==> src/rtl/life_engine.sv <==
// Game-of-Life engine: serial row-major load, one-cycle parallel generation, indexed valid/ready dump.
// Latency: 1 compute cycle + N dump beats per generation; out_ready low freezes the dump, load_valid low stalls the load.
module life_engine #(
    parameter int ROWS  = 8,
    parameter int COLS  = 8,
    parameter int WRAP  = 0,
    parameter int GEN_W = 8,
    localparam int N     = ROWS * COLS,
    localparam int IDX_W = $clog2(N),
    localparam int CNT_W = $clog2(N + 1)
) (
    input  logic             clock,
    input  logic             reset,
    input  logic             load_start,
    input  logic             load_valid,
    input  logic             load_bit,
    output logic             load_ready,
    input  logic             step,
    input  logic             run,
    output logic             out_valid,
    input  logic             out_ready,
    output logic             out_bit,
    output logic [IDX_W-1:0] out_idx,
    output logic [GEN_W-1:0] gen_count,
    output logic [CNT_W-1:0] live_count,
    output logic             stable,
    output logic             busy,
    output logic             done
);
    typedef enum logic [1:0] {IDLE, LOAD, COMPUTE, DUMP} state_t;

    localparam logic [IDX_W-1:0] LAST = IDX_W'(N - 1);

    state_t           state, state_nxt;
    logic [N-1:0]     grid, grid_nxt;
    logic [IDX_W-1:0] load_idx;
    logic [CNT_W-1:0] acc;
    logic             accept, fire, last_load, last_out;
    int               nr, nc;
    logic             in_grid;
    logic [3:0]       nbr;

    assign load_ready = (state == LOAD);
    assign out_valid  = (state == DUMP);
    assign busy       = (state != IDLE);
    assign out_bit    = grid[out_idx];
    assign accept     = load_valid & load_ready;
    assign fire       = out_valid & out_ready;
    assign last_load  = (load_idx == LAST);
    assign last_out   = (out_idx == LAST);

    always_ff @(posedge clock) begin
        if (reset) state <= IDLE;
        else       state <= state_nxt;
    end

    always_comb begin
        state_nxt = state;
        case (state)
            IDLE: begin
                if (load_start)      state_nxt = LOAD;
                else if (step | run) state_nxt = COMPUTE;
            end
            LOAD:    if (accept && last_load) state_nxt = IDLE;
            COMPUTE: state_nxt = DUMP;
            DUMP: begin
                if (fire && last_out) state_nxt = (run && !stable) ? COMPUTE : IDLE;
            end
            default: state_nxt = IDLE;
        endcase
    end

    // Neighbour count per cell; off-grid neighbours are dead unless the grid wraps.
    always_comb begin
        grid_nxt = '0;
        nr       = 0;
        nc       = 0;
        in_grid  = 1'b0;
        nbr      = '0;
        for (int r = 0; r < ROWS; r++) begin
            for (int c = 0; c < COLS; c++) begin
                nbr = '0;
                for (int dr = -1; dr <= 1; dr++) begin
                    for (int dc = -1; dc <= 1; dc++) begin
                        if (dr != 0 || dc != 0) begin
                            nr = r + dr;
                            nc = c + dc;
                            if (WRAP != 0) begin
                                nr      = (nr + ROWS) % ROWS;
                                nc      = (nc + COLS) % COLS;
                                in_grid = 1'b1;
                            end else begin
                                in_grid = (nr >= 0) && (nr < ROWS) && (nc >= 0) && (nc < COLS);
                            end
                            if (in_grid && grid[IDX_W'(nr * COLS + nc)]) nbr = nbr + 4'd1;
                        end
                    end
                end
                grid_nxt[IDX_W'(r * COLS + c)] = (nbr == 4'd3) ||
                                                 ((nbr == 4'd2) && grid[IDX_W'(r * COLS + c)]);
            end
        end
    end

    always_ff @(posedge clock) begin
        if (reset) begin
            grid       <= '0;
            gen_count  <= '0;
            live_count <= '0;
            out_idx    <= '0;
            load_idx   <= '0;
            acc        <= '0;
            stable     <= 1'b0;
            done       <= 1'b0;
        end else begin
            done <= 1'b0;
            case (state)
                IDLE: if (load_start) load_idx <= '0;
                LOAD: begin
                    if (accept) begin
                        grid[load_idx] <= load_bit;
                        load_idx       <= load_idx + IDX_W'(1);
                        if (last_load) begin
                            gen_count <= '0;
                            stable    <= 1'b0;
                        end
                    end
                end
                COMPUTE: begin
                    grid      <= grid_nxt;
                    stable    <= (grid_nxt == grid);
                    gen_count <= gen_count + GEN_W'(1);
                    out_idx   <= '0;
                    acc       <= '0;
                end
                DUMP: begin
                    if (fire) begin
                        acc <= acc + CNT_W'(out_bit);
                        if (last_out) begin
                            live_count <= acc + CNT_W'(out_bit);
                            done       <= !(run && !stable);
                        end else begin
                            out_idx <= out_idx + IDX_W'(1);
                        end
                    end
                end
                default: ;
            endcase
        end
    end
endmodule

==> config.mk <==
export PLATFORM = ihp-sg13g2
export DESIGN_NAME = life_engine
export DESIGN_NICKNAME = d
export VERILOG_FILES = /design/src/rtl/life_engine.sv
export SDC_FILE = /design/constraint.sdc
export NUM_CORES = 1
export LEC_CHECK = 0
export BUFFER_PORTS_ARGS = -buffer_cell sg13g2_buf_2
export CORE_MARGIN = 35
export CORE_UTILIZATION = 55
export CTS_CLUSTER_DIAMETER = 120
export DETAILED_ROUTE_END_ITERATION = 8
export PLACE_DENSITY = 0.85
export SLEW_MARGIN = 15
export SYNTH_ARGS = -nofsm -noshare
export SYNTH_HDL_FRONTEND = slang
export SYNTH_SLANG_ARGS = --single-unit
==> constraint.sdc <==
create_clock -name clock -period 2.1 [get_ports clock]
set_input_delay 0.42 -clock clock [delete_from_list [all_inputs] [get_ports clock]]
set_output_delay 0.42 -clock clock [all_outputs]
set_load 0.01 [all_outputs]
==> impl_metrics.json, run 1 <==
{
  "grt.total_usage": 0.0988,
  "grt_pass1_wl_um": 90900,
  "cts-root-buf": "buf_8",
  "synth_mux_area_frac": 0.0722,
  "io_buffers": 34,
  "hold_path.class": "flop to flop",
  "synth_comb_area_leader": "simple AND/OR/NAND/NOR gates",
  "clkSinkCount": 102,
  "p_leak_nw": 1090,
  "die_width_um": 274,
  "final_cells": 2168,
  "avgSynthCellArea_um2": 12.1,
  "hold-worst-slack_ns": 0.315,
  "endpoint": "stable",
  "end_kind": "flop",
  "hold_violations": 0,
  "yosysTopAreaCell": "dfrbpq_1",
  "violations": "fanout limit",
  "drv_slew": 0,
  "status": "finished, violations left",
  "diodes": 0,
  "grt_max_degree": 17,
  "tightest_slew_ns": 0.516,
  "fin_skew_ns": 0.00775,
  "synth_xor_area_frac": 0.0697,
  "final_area_mm2": 0.0257,
  "nNetsFinal": 2168,
  "ys_warn_count": 1,
  "tritoncts": "built",
  "wl_per_cell_um": 27.6,
  "placed_area_mm2": 0.0244,
  "htree_levels": 4,
  "die_y_um": 274,
  "coreArea_mm2": 0.0409,
  "dp.cells": 2114,
  "total_power_w": 0.00528,
  "drt_first_pass_iters": 5,
  "synth_ff_type": "dfrbpq_1",
  "wl_metal4_um": 7370,
  "relSlewSlack": 0.794,
  "r2r_slack_ns": 0.06,
  "cp-startpoint": "grid[1]",
  "viasPerCell": 7.02,
  "dr.first_iter.drc_count": 1416,
  "antenna_found_initial": 0,
  "dr_total_vias": 15200,
  "syn_inst": 1888,
  "vdd_drop_max_v": 0.00931,
  "synth_common_cells": "o21ai_1 (194), a21oi_1 (190), nor2_1 (183)",
  "ys_types": 35,
  "cts_buffer_depth": 2,
  "r2r_start": "grid[1]",
  "numCtsBuffers": 17,
  "route.detailed.drc": 0,
  "seq_area_frac_synth": 0.218,
  "std_cell_rows": 53,
  "fin_tns_setup_ns": 0,
  "maxCapViolCount": 0,
  "startpoint_type": "flop",
  "post-dp-hpwl_um": 47400,
  "max_freq_mhz": 490,
  "syn_to_final_growth_pct": 12.3,
  "first_global_vias": 13600,
  "crit_type": "flop to flop",
  "grt_overflow": 0,
  "yosys.area_share.simple": 0.302,
  "finalSetupViolCount": 0,
  "gp_congestion": 0.567,
  "drt_wl_total_um": 59900,
  "holdBufCountCts": 0,
  "r2r_end": "stable",
  "wl_metal2_um": 27400,
  "r2r_cells": 12,
  "drive_above_1_share": 0.0835,
  "clkTransAtPathRegs_ns": 0.03,
  "io_pins": 35,
  "synth_compound_area_frac": 0.225,
  "die-area_mm2": 0.0751,
  "drtAntennaViolNets": 0,
  "fin_crit_sh": 0.971,
  "drv_fanout": 1,
  "wl_metal3_um": 24600,
  "crit_required_ns": 2.27,
  "register_area_mm2": 0.00503,
  "yosysMostFrequentCell": "o21ai_1",
  "synthTopCellsByArea": "dfrbpq_1 (22%), o21ai_1 (7.7%), a21oi_1 (7.5%), nor2_1 (5.8%), xnor2_1 (5.3%)",
  "multi_input_area_mm2": 0.0154,
  "ys_seq_elements": 102,
  "synth.top_cell.area_share": 0.218,
  "initial_core_util": 0.560,
  "tap_cells": 0,
  "critical_path_arrival_ns": 2.21,
  "syn_area_mm2": 0.0229,
  "n_fill_cell": 2142,
  "fin_crit_ns": 2.04,
  "clock_latency_ns": 0.30,
  "critPathMaxFanout": 6,
  "cellPowerDensity_mw_per_mm2": 205
}
stage by stage:
stage	setup slack, ns	util
floorplan	0.0958	-
global placement	0.0823	0.597
detailed placement	0.0303	0.597
CTS	0.00108	0.618
global route	-0.0348	0.629
finish	0.0610	0.629
placed cells by master, fill, tap and decap left out, drive strengths merged:
master and n:
nand2b 24, tiehi 102, nor2b 16, xor2 26
nand3b 5, or4 11, a21oi 191, nor2 184
inv 53, nand3 74, xnor2 84, and4 11
nand2 162, and3 29, o21ai 194, dfrbpq 102
buf 429, a21o 45, a221oi 33, nor3 67
a22oi 56, nand4 29, or3 15, mux2 49
mux4 20, nor4 39, and2 85, or2 33
state kept, by name (all words and copies together) (netlist names):
| signal | flops |
|---|---|
| load_idx | 6 |
| done | 1 |
| live_count | 7 |
| stable | 1 |
| grid | 64 |
| gen_count | 8 |
| out_idx | 6 |
| acc | 7 |
| state | 2 |
final cells by class:
cell class                 count  share of cell area
clock buffer                  17              0.0291
clock inverter                10             0.00212
inverter                      43             0.00931
multi-input combinational   1482               0.599
sequential                   102               0.196
tie                          102              0.0288
timing repair buffer         412               0.136
worst min-delay path by stage:
stage                         to  cells past startpoint  slack, ns          from
finish              gen_count[7]                      2       0.32  gen_count[7]
CTS                     state[1]                      3       0.29           run
global placement    gen_count[7]                      2       0.29  gen_count[7]
global route            state[1]                      3       0.29           run
detailed placement  gen_count[7]                      2       0.30  gen_count[7]
floorplan               grid[39]                      2       0.29      grid[39]
where the power goes:
| group | internal, W | switching (W) | total [W] |
|---|---|---|---|
| clock network | 0.00116 | 0.000658 | 0.00181 |
| logic | 0.000317 | 0.000457 | 0.000775 |
| registers | 0.00266 | 0.0000257 | 0.00269 |
per-layer routing:
| metal | vias to the layer above | track usage | share of wire |
|---|---|---|---|
| Metal2 | 6907 | 0.250 | 0.46 |
| Metal3 | 1149 | 0.146 | 0.41 |
| Metal4 | 46 | 0.00981 | 0.12 |
| Metal1 | 7116 | - | - |
| Metal5 | - | 0.000947 | 0.0081 |
kinds of logic (layout without fill, tap and decap cells):
| kind of cell | count (synthesis) | in the layout |
|---|---|---|
| and+or+nand+nor | 784 | 784 |
| AOI/OAI and AO/OA | 519 | 519 |
| buffers and inverters | 303 | 482 |
| xor gates and xnor gates | 110 | 110 |
| DFF | 102 | 102 |
| muxes | 69 | 69 |
| other | 1 | 102 |
worst max-delay path: stages (launching register included):
cell and delay (ns):
dfrbpq_1 0.18, buf_2 0.11, buf_1 0.14, nand2_1 0.09
o21ai_1 0.11, o21ai_1 0.21, buf_2 0.15, nand4_1 0.18
or4_1 0.20, nor4_1 0.16, nand4_1 0.14, or4_1 0.18
o21ai_1 0.07
repair_timing:
| item | 4_1_cts | 5_1_grt |
|---|---|---|
| setup buffers | 2 | 25 |
| setup endpoints to repair | 2 | 6 |
| hold endpoints to repair | 0 | 0 |
| gates resized for setup | 4 | 78 |
| pin swaps | 2 | 32 |
No activity file was read; power rests on OpenSTA's default activity.
==> run 2, diff against run 1 <==
- ABC_AREA: unset -> 1
==> run 2 against run 1 <==
The run still ends with fanout limit unresolved. Clock skew shrank 0.0014 ns. Sequential power grew 5%. Synthesized cell count shrank 13%. Sequential cell count is the same. Critical path depth grew 8. Die area shrank 14%. Critical endpoint unchanged.
==> impl_metrics.json, run 2 <==
{
  "drv_slew": 0,
  "rsz0062_at_grt": "true",
  "fin_util": 0.632,
  "n_fill_cell": 1795,
  "numCtsBuffers": 17,
  "yosysTopAreaCell": "dfrbpq_1",
  "r2r_slack_ns": 0.10,
  "tightest_slew_ns": 0.419,
  "finalSetupViolCount": 0,
  "crit_type": "flop to flop",
  "grt_pass1_wl_um": 70800,
  "worstPathBufferInverterCount": 1,
  "tap_cells": 0,
  "r2r_start": "grid[14]",
  "coreArea_mm2": 0.0327,
  "critPathMaxFanout": 4,
  "syn_area_mm2": 0.0186,
  "fin_skew_ns": 0.00636,
  "synth.top_cell.area_share": 0.268,
  "reg.largest.list": "grid: 64 flops, gen_count: 8 flops",
  "status": "finished, violations left",
  "io_buffers": 34,
  "avgSynthCellArea_um2": 11.3,
  "nNetsFinal": 1869,
  "grt_max_degree": 17,
  "antenna_found_initial": 0,
  "vdd_drop_max_v": 0.00983,
  "drt_wl_total_um": 45500,
  "holdBufCountCts": 0,
  "maxCapViolCount": 0,
  "r2r_end": "stable",
  "clkTransAtPathRegs_ns": 0.03,
  "wl_metal4_um": 4430,
  "holdPathEnd": "state[0]",
  "tritoncts": "built",
  "wl_metal2_um": 21400,
  "r2r_cells": 20,
  "cts-root-buf": "buf_8",
  "first_global_vias": 10800,
  "crit_slowest_cell": "dfrbpq_1",
  "largest-register": "grid",
  "hold_depth": 1,
  "p_leak_nw": 844,
  "wl_metal3_um": 19600,
  "drive_above_1_share": 0.101,
  "fin_crit_sh": 0.950,
  "ys_seq_elements": 102,
  "multi_input_area_mm2": 0.0116,
  "wl_per_cell_um": 24.3,
  "syn_inst": 1641,
  "layout_commonest_cell": "nand2_1",
  "gp_congestion": 0.528,
  "register_area_mm2": 0.00503,
  "relSlewSlack": 0.833,
  "cellPowerDensity_mw_per_mm2": 315,
  "htree_levels": 4,
  "final_cell_mix": "nand2_1 (382), nand3_1 (207), nor2_1 (153), a21oi_1 (149), buf_1 (140)",
  "synth_common_cells": "nand2_1 (393), nand3_1 (207), nor2_1 (155)",
  "clkSinkCount": 102,
  "crit_required_ns": 2.28,
  "final_cells": 1869,
  "dp.cells": 1823,
  "hold_path.class": "flop to flop",
  "cts_buffer_depth": 2,
  "dr_total_vias": 11800,
  "yosysMostFrequentCell": "nand2_1",
  "diodes": 0,
  "worstHoldStart": "state[0]",
  "ys_warn_count": 1,
  "drtAntennaViolNets": 0,
  "grt.total_usage": 0.0908,
  "clock_latency_ns": 0.31,
  "end_kind": "flop",
  "io_pins": 35,
  "synthTopCellsByArea": "dfrbpq_1 (27%), nand2_1 (15%), nand3_1 (10%), a21oi_1 (7.5%), nor2_1 (6.0%)",
  "die-area_mm2": 0.0645,
  "post-dp-hpwl_um": 36000,
  "seq_area_frac_synth": 0.268,
  "grt_overflow": 0,
  "hold_violations": 0,
  "die_y_um": 254,
  "route.detailed.drc": 0,
  "viasPerCell": 6.31,
  "largest_register_ffs": 64,
  "std_cell_rows": 47,
  "dr.first_iter.drc_count": 886,
  "slowest_delay_ns": 0.23,
  "max_freq_mhz": 501,
  "critical_path_arrival_ns": 2.18,
  "ys_types": 33,
  "total_power_w": 0.00650,
  "violations": "fanout limit",
  "path_cells": "buf_1 -> nand2_1 -> nand2_1 -> xnor2_1 -> nand2_1 -> nand2_1 -> nand2_1 -> xnor2_1 -> nand2_1 -> nand2_1 -> nor2_1 -> nand2_1 -> nor2_1 -> nor2b_1 -> nand2_2 -> nor2_2 -> nand2_2 -> nor2_2 -> nand3_1 -> a21oi_2",
  "crit_top_cell": "nand2_1",
  "startpoint_type": "flop",
  "drv_fanout": 1,
  "die_width_um": 254,
  "syn_to_final_growth_pct": 10.9,
  "drt_first_pass_iters": 5,
  "synth_ff_type": "dfrbpq_1",
  "initial_core_util": 0.570,
  "fin_crit_ns": 2.00,
  "path_delay_family": "simple AND/OR/NAND/NOR gates"
}
==> run 2: cell types whose count changed after synthesis, sizes merged, moves of 31 or more <==
cell and change:
nand2 +264, buf -163, nand3 +133, o21ai -111, inv +109, and2 -79
mux2 -49, a21o -40, or2 -33, nor4 -31
==> run 2: worst max-delay path by stage <==
stage	start	to	slack [ns]	depth (start not counted)
3_3_place_gp	grid[9]	stable	0.04	16
6_report	grid[14]	stable	0.10	20
5_1_grt	grid[0]	stable	-0.06	17
2_1_floorplan	out_idx[1]	acc[5]	0.34	17
3_5_place_dp	grid[9]	stable	-0.01	16
4_1_cts	grid[20]	stable	0.004	20
==> run 2: worst register-to-register path: stages (launching register included) <==
cell	delay [ns]
dfrbpq_1	0.23
buf_1	0.13
nand2_1	0.09
nand2_1	0.10
xnor2_1	0.12
nand2_1	0.09
nand2_1	0.05
nand2_1	0.10
xnor2_1	0.11
nand2_1	0.06
nand2_1	0.06
nor2_1	0.07
nand2_1	0.05
nor2_1	0.06
nor2b_1	0.12
nand2_2	0.07
nor2_2	0.07
nand2_2	0.05
nor2_2	0.05
nand3_1	0.11
a21oi_2	0.07
==> run 2: layer usage <==
metal / up-vias / global-route usage / part of all wire
Metal1: 5837 / - / -
Metal2: 5296 / 0.224 / 0.47
Metal3: 654 / 0.142 / 0.43
Metal4: 14 / 0.00596 / 0.097
Metal5: - / 0 / 0.0025
==> run 2: per-stage QoR <==
step | hold WS, ns | instance area [µm²] | setup slack [ns] | TNS (ns)
final | 0.295 | 20600 | 0.104 | 0
after global placement | 0.282 | 19500 | 0.0433 | 0
after global routing | 0.315 | 20600 | -0.0590 | -0.0720
after floorplan | 0.265 | 19400 | 0.339 | 0
after CTS | 0.292 | 20300 | 0.00401 | 0
after detailed placement | 0.284 | 19500 | -0.0121 | -0.0121
==> run 2: area by class of cell <==
| type | count | share of cell area |
|---|---|---|
| clock buffers | 17 | 0.0363 |
| clock inverters | 10 | 0.00264 |
| inverters | 152 | 0.0444 |
| multi-input cells | 1289 | 0.561 |
| flip-flops and latches | 102 | 0.244 |
| tie cells | 102 | 0.0359 |
| repair buffers | 197 | 0.0763 |
==> run 2: logic make-up after synthesis <==
group / synth area share
buffers and inverters: 0.114
DFF: 0.268
other: 0.000390
xor gates and xnor gates: 0.0561
and+or+nand+nor: 0.398
AOI/OAI and AO/OA: 0.164
==> run 2: what timing repair did <==
action / in CTS / in global routing
resized for setup: 3 / 53
endpoints found under the setup margin: 2 / 12
setup buffers: 0 / 19
pin swaps: 0 / 5
==> run 2: power by group <==
| part | internal, W | switching [W] | total (W) |
|---|---|---|---|
| logic | 0.000638 | 0.00126 | 0.00190 |
| clock network | 0.00116 | 0.000625 | 0.00178 |
| registers | 0.00274 | 0.0000817 | 0.00282 |
==> run 3, diff against run 2 <==
- BUFFER_PORTS_ARGS: -buffer_cell sg13g2_buf_2 -> unset
- DONT_BUFFER_PORTS: unset -> 1
- PLACE_DENSITY: 0.85 -> 0.84
- RECOVER_POWER: unset -> 100
==> run 3 against run 2 <==
The flow still finishes with violations (fanout limit). Non-clock buffer count down 40. Sequential cell count is the same. Largest power group unchanged. Routed wire length increased by 0.62%.
==> impl_metrics.json, run 3 (same netlist as run 2, synthesis figures left out) <==
{
  "dr_total_vias": 11600,
  "clock_latency_ns": 0.31,
  "viasPerCell": 6.36,
  "antenna_found_initial": 0,
  "grt_overflow": 0,
  "drv_fanout": 1,
  "vdd_drop_max_v": 0.0130,
  "hold_violations": 0,
  "first_global_vias": 10600,
  "max_freq_mhz": 501,
  "wl_metal3_um": 20000,
  "crit_type": "flop to output pin",
  "grt_pass1_wl_um": 69900,
  "r2r_slack_ns": 0.11,
  "dr.first_iter.drc_count": 941,
  "holdBufCountCts": 0,
  "hold_depth": 1,
  "io_pins": 35,
  "maxCapViolCount": 0,
  "grt.total_usage": 0.0902,
  "wl_metal4_um": 4020,
  "nNetsFinal": 1829,
  "status": "finished, violations left",
  "placed_area_mm2": 0.0191,
  "tap_cells": 0,
  "fin_skew_ns": 0.0124,
  "drt_wl_total_um": 45800,
  "largest-register": "grid",
  "switchingPower_w": 0.00195,
  "clkTransAtPathRegs_ns": 0.03,
  "die_y_um": 254,
  "die-area_mm2": 0.0645,
  "hold-worst-slack_ns": 0.180,
  "worstHoldStart": "reset",
  "fin_crit_ns": 1.99,
  "pwr-share-clk": 0.275,
  "coreArea_mm2": 0.0327,
  "startpoint_type": "flop",
  "htree_levels": 4,
  "crit_required_ns": 1.68,
  "drive_above_1_share": 0.0793,
  "hold_path.class": "input port to flop",
  "die_width_um": 254,
  "io_buffers": 0,
  "critPathMaxFanout": 7,
  "post-dp-hpwl_um": 35900,
  "r2r_end": "stable",
  "route.detailed.drc": 0,
  "grt_max_degree": 69,
  "numCtsBuffers": 17,
  "reg.largest.list": "grid: 64 flops, gen_count: 8 flops",
  "tritoncts": "built",
  "wl_metal2_um": 21700,
  "combPwrFrac": 0.287,
  "drv_slew": 0,
  "r2r_start": "grid[11]",
  "p_int_w": 0.00452,
  "critical_path_arrival_ns": 1.57,
  "layout_commonest_cell": "nand2_1",
  "r2r_cells": 21,
  "cellPowerDensity_mw_per_mm2": 319,
  "drt_first_pass_iters": 5,
  "relSlewSlack": 0.853,
  "fin_crit_sh": 0.950,
  "rsz0062_at_grt": "true",
  "cts_buffer_depth": 2,
  "tightest_slew_ns": 0.368,
  "end_kind": "output pin",
  "largest_register_ffs": 64,
  "pwr-share-seq": 0.438,
  "violations": "fanout limit",
  "initial_core_util": 0.570,
  "gp_congestion": 0.513,
  "clkSinkCount": 102,
  "std_cell_rows": 47,
  "diodes": 0,
  "finalSetupViolCount": 0,
  "drtAntennaViolNets": 0,
  "final_cell_mix": "nand2_1 (380), nand3_1 (207), nor2_1 (155), a21oi_1 (149), buf_1 (144)",
  "switching_share": 0.301,
  "wl_per_cell_um": 25.0,
  "fin_util": 0.620,
  "final_area_mm2": 0.0203,
  "syn_to_final_growth_pct": 8.84,
  "p_leak_nw": 854,
  "cts-root-buf": "buf_8",
  "holdPathEnd": "grid[39]"
}
## run 3: layer usage
layer   GRT usage  vias up  share of wire
Metal1          -     5755              -
Metal3      0.143      631           0.44
Metal4    0.00288        4          0.088
Metal5          0        -        0.00092
Metal2      0.223     5246           0.48
## run 3: per-stage QoR
stage	power [W]	setup WS, ns	cells	TNS [ns]
after floorplan	0.00427	0.339	1742	0
after global placement	0.00454	0.0286	1777	0
after detailed placement	0.00461	-0.0179	1777	-0.0179
after CTS	0.00640	0.00858	1806	0
after global routing	0.00676	-0.0561	1829	-0.0809
final	0.00647	0.106	1829	0
## run 3: what timing repair did
action | 4_1_cts | 5_1_grt
pin swaps | 1 | 13
setup buffers | 2 | 23
hold endpoints to repair | 0 | 0
resized for setup | 3 | 48
setup endpoints to repair | 1 | 15
## run 3: cell type report
class,count,area (µm²)
clock buffer,17,749
clock inverter,10,54.4
fill,1848,12400
inverter,152,911
multi-input combinational,1289,11600
sequential,102,5030
tie,102,740
timing repair buffer,157,1180
## run 3: critical path, stage by stage (launching register included)
cell and delay (ns):
dfrbpq_1 0.24, buf_1 0.14, buf_2 0.15, a21oi_1 0.09, o21ai_1 0.05, nand3_1 0.14
nand3_1 0.07, nand3_1 0.10, nand3_1 0.07, nand2_1 0.08, buf_1 0.15
## run 3: worst max path at each step
stage	from	to	slack [ns]	cells past startpoint
4_1_cts	grid[1]	stable	0.009	17
5_1_grt	grid[3]	stable	-0.06	20
2_1_floorplan	out_idx[1]	acc[5]	0.34	17
6_report	out_idx[0]	out_bit	0.11	10
3_3_place_gp	grid[9]	stable	0.03	15
3_5_place_dp	grid[9]	stable	-0.02	15
## run 3: power groups by stage
stage	combinational (W)	sequential, W	clock [W]
2_1_floorplan	0.00148	0.00278	0
3_3_place_gp	0.00170	0.00285	0
3_5_place_dp	0.00176	0.00285	0
4_1_cts	0.00178	0.00283	0.00180
5_1_grt	0.00205	0.00284	0.00187
6_report	0.00186	0.00283	0.00178
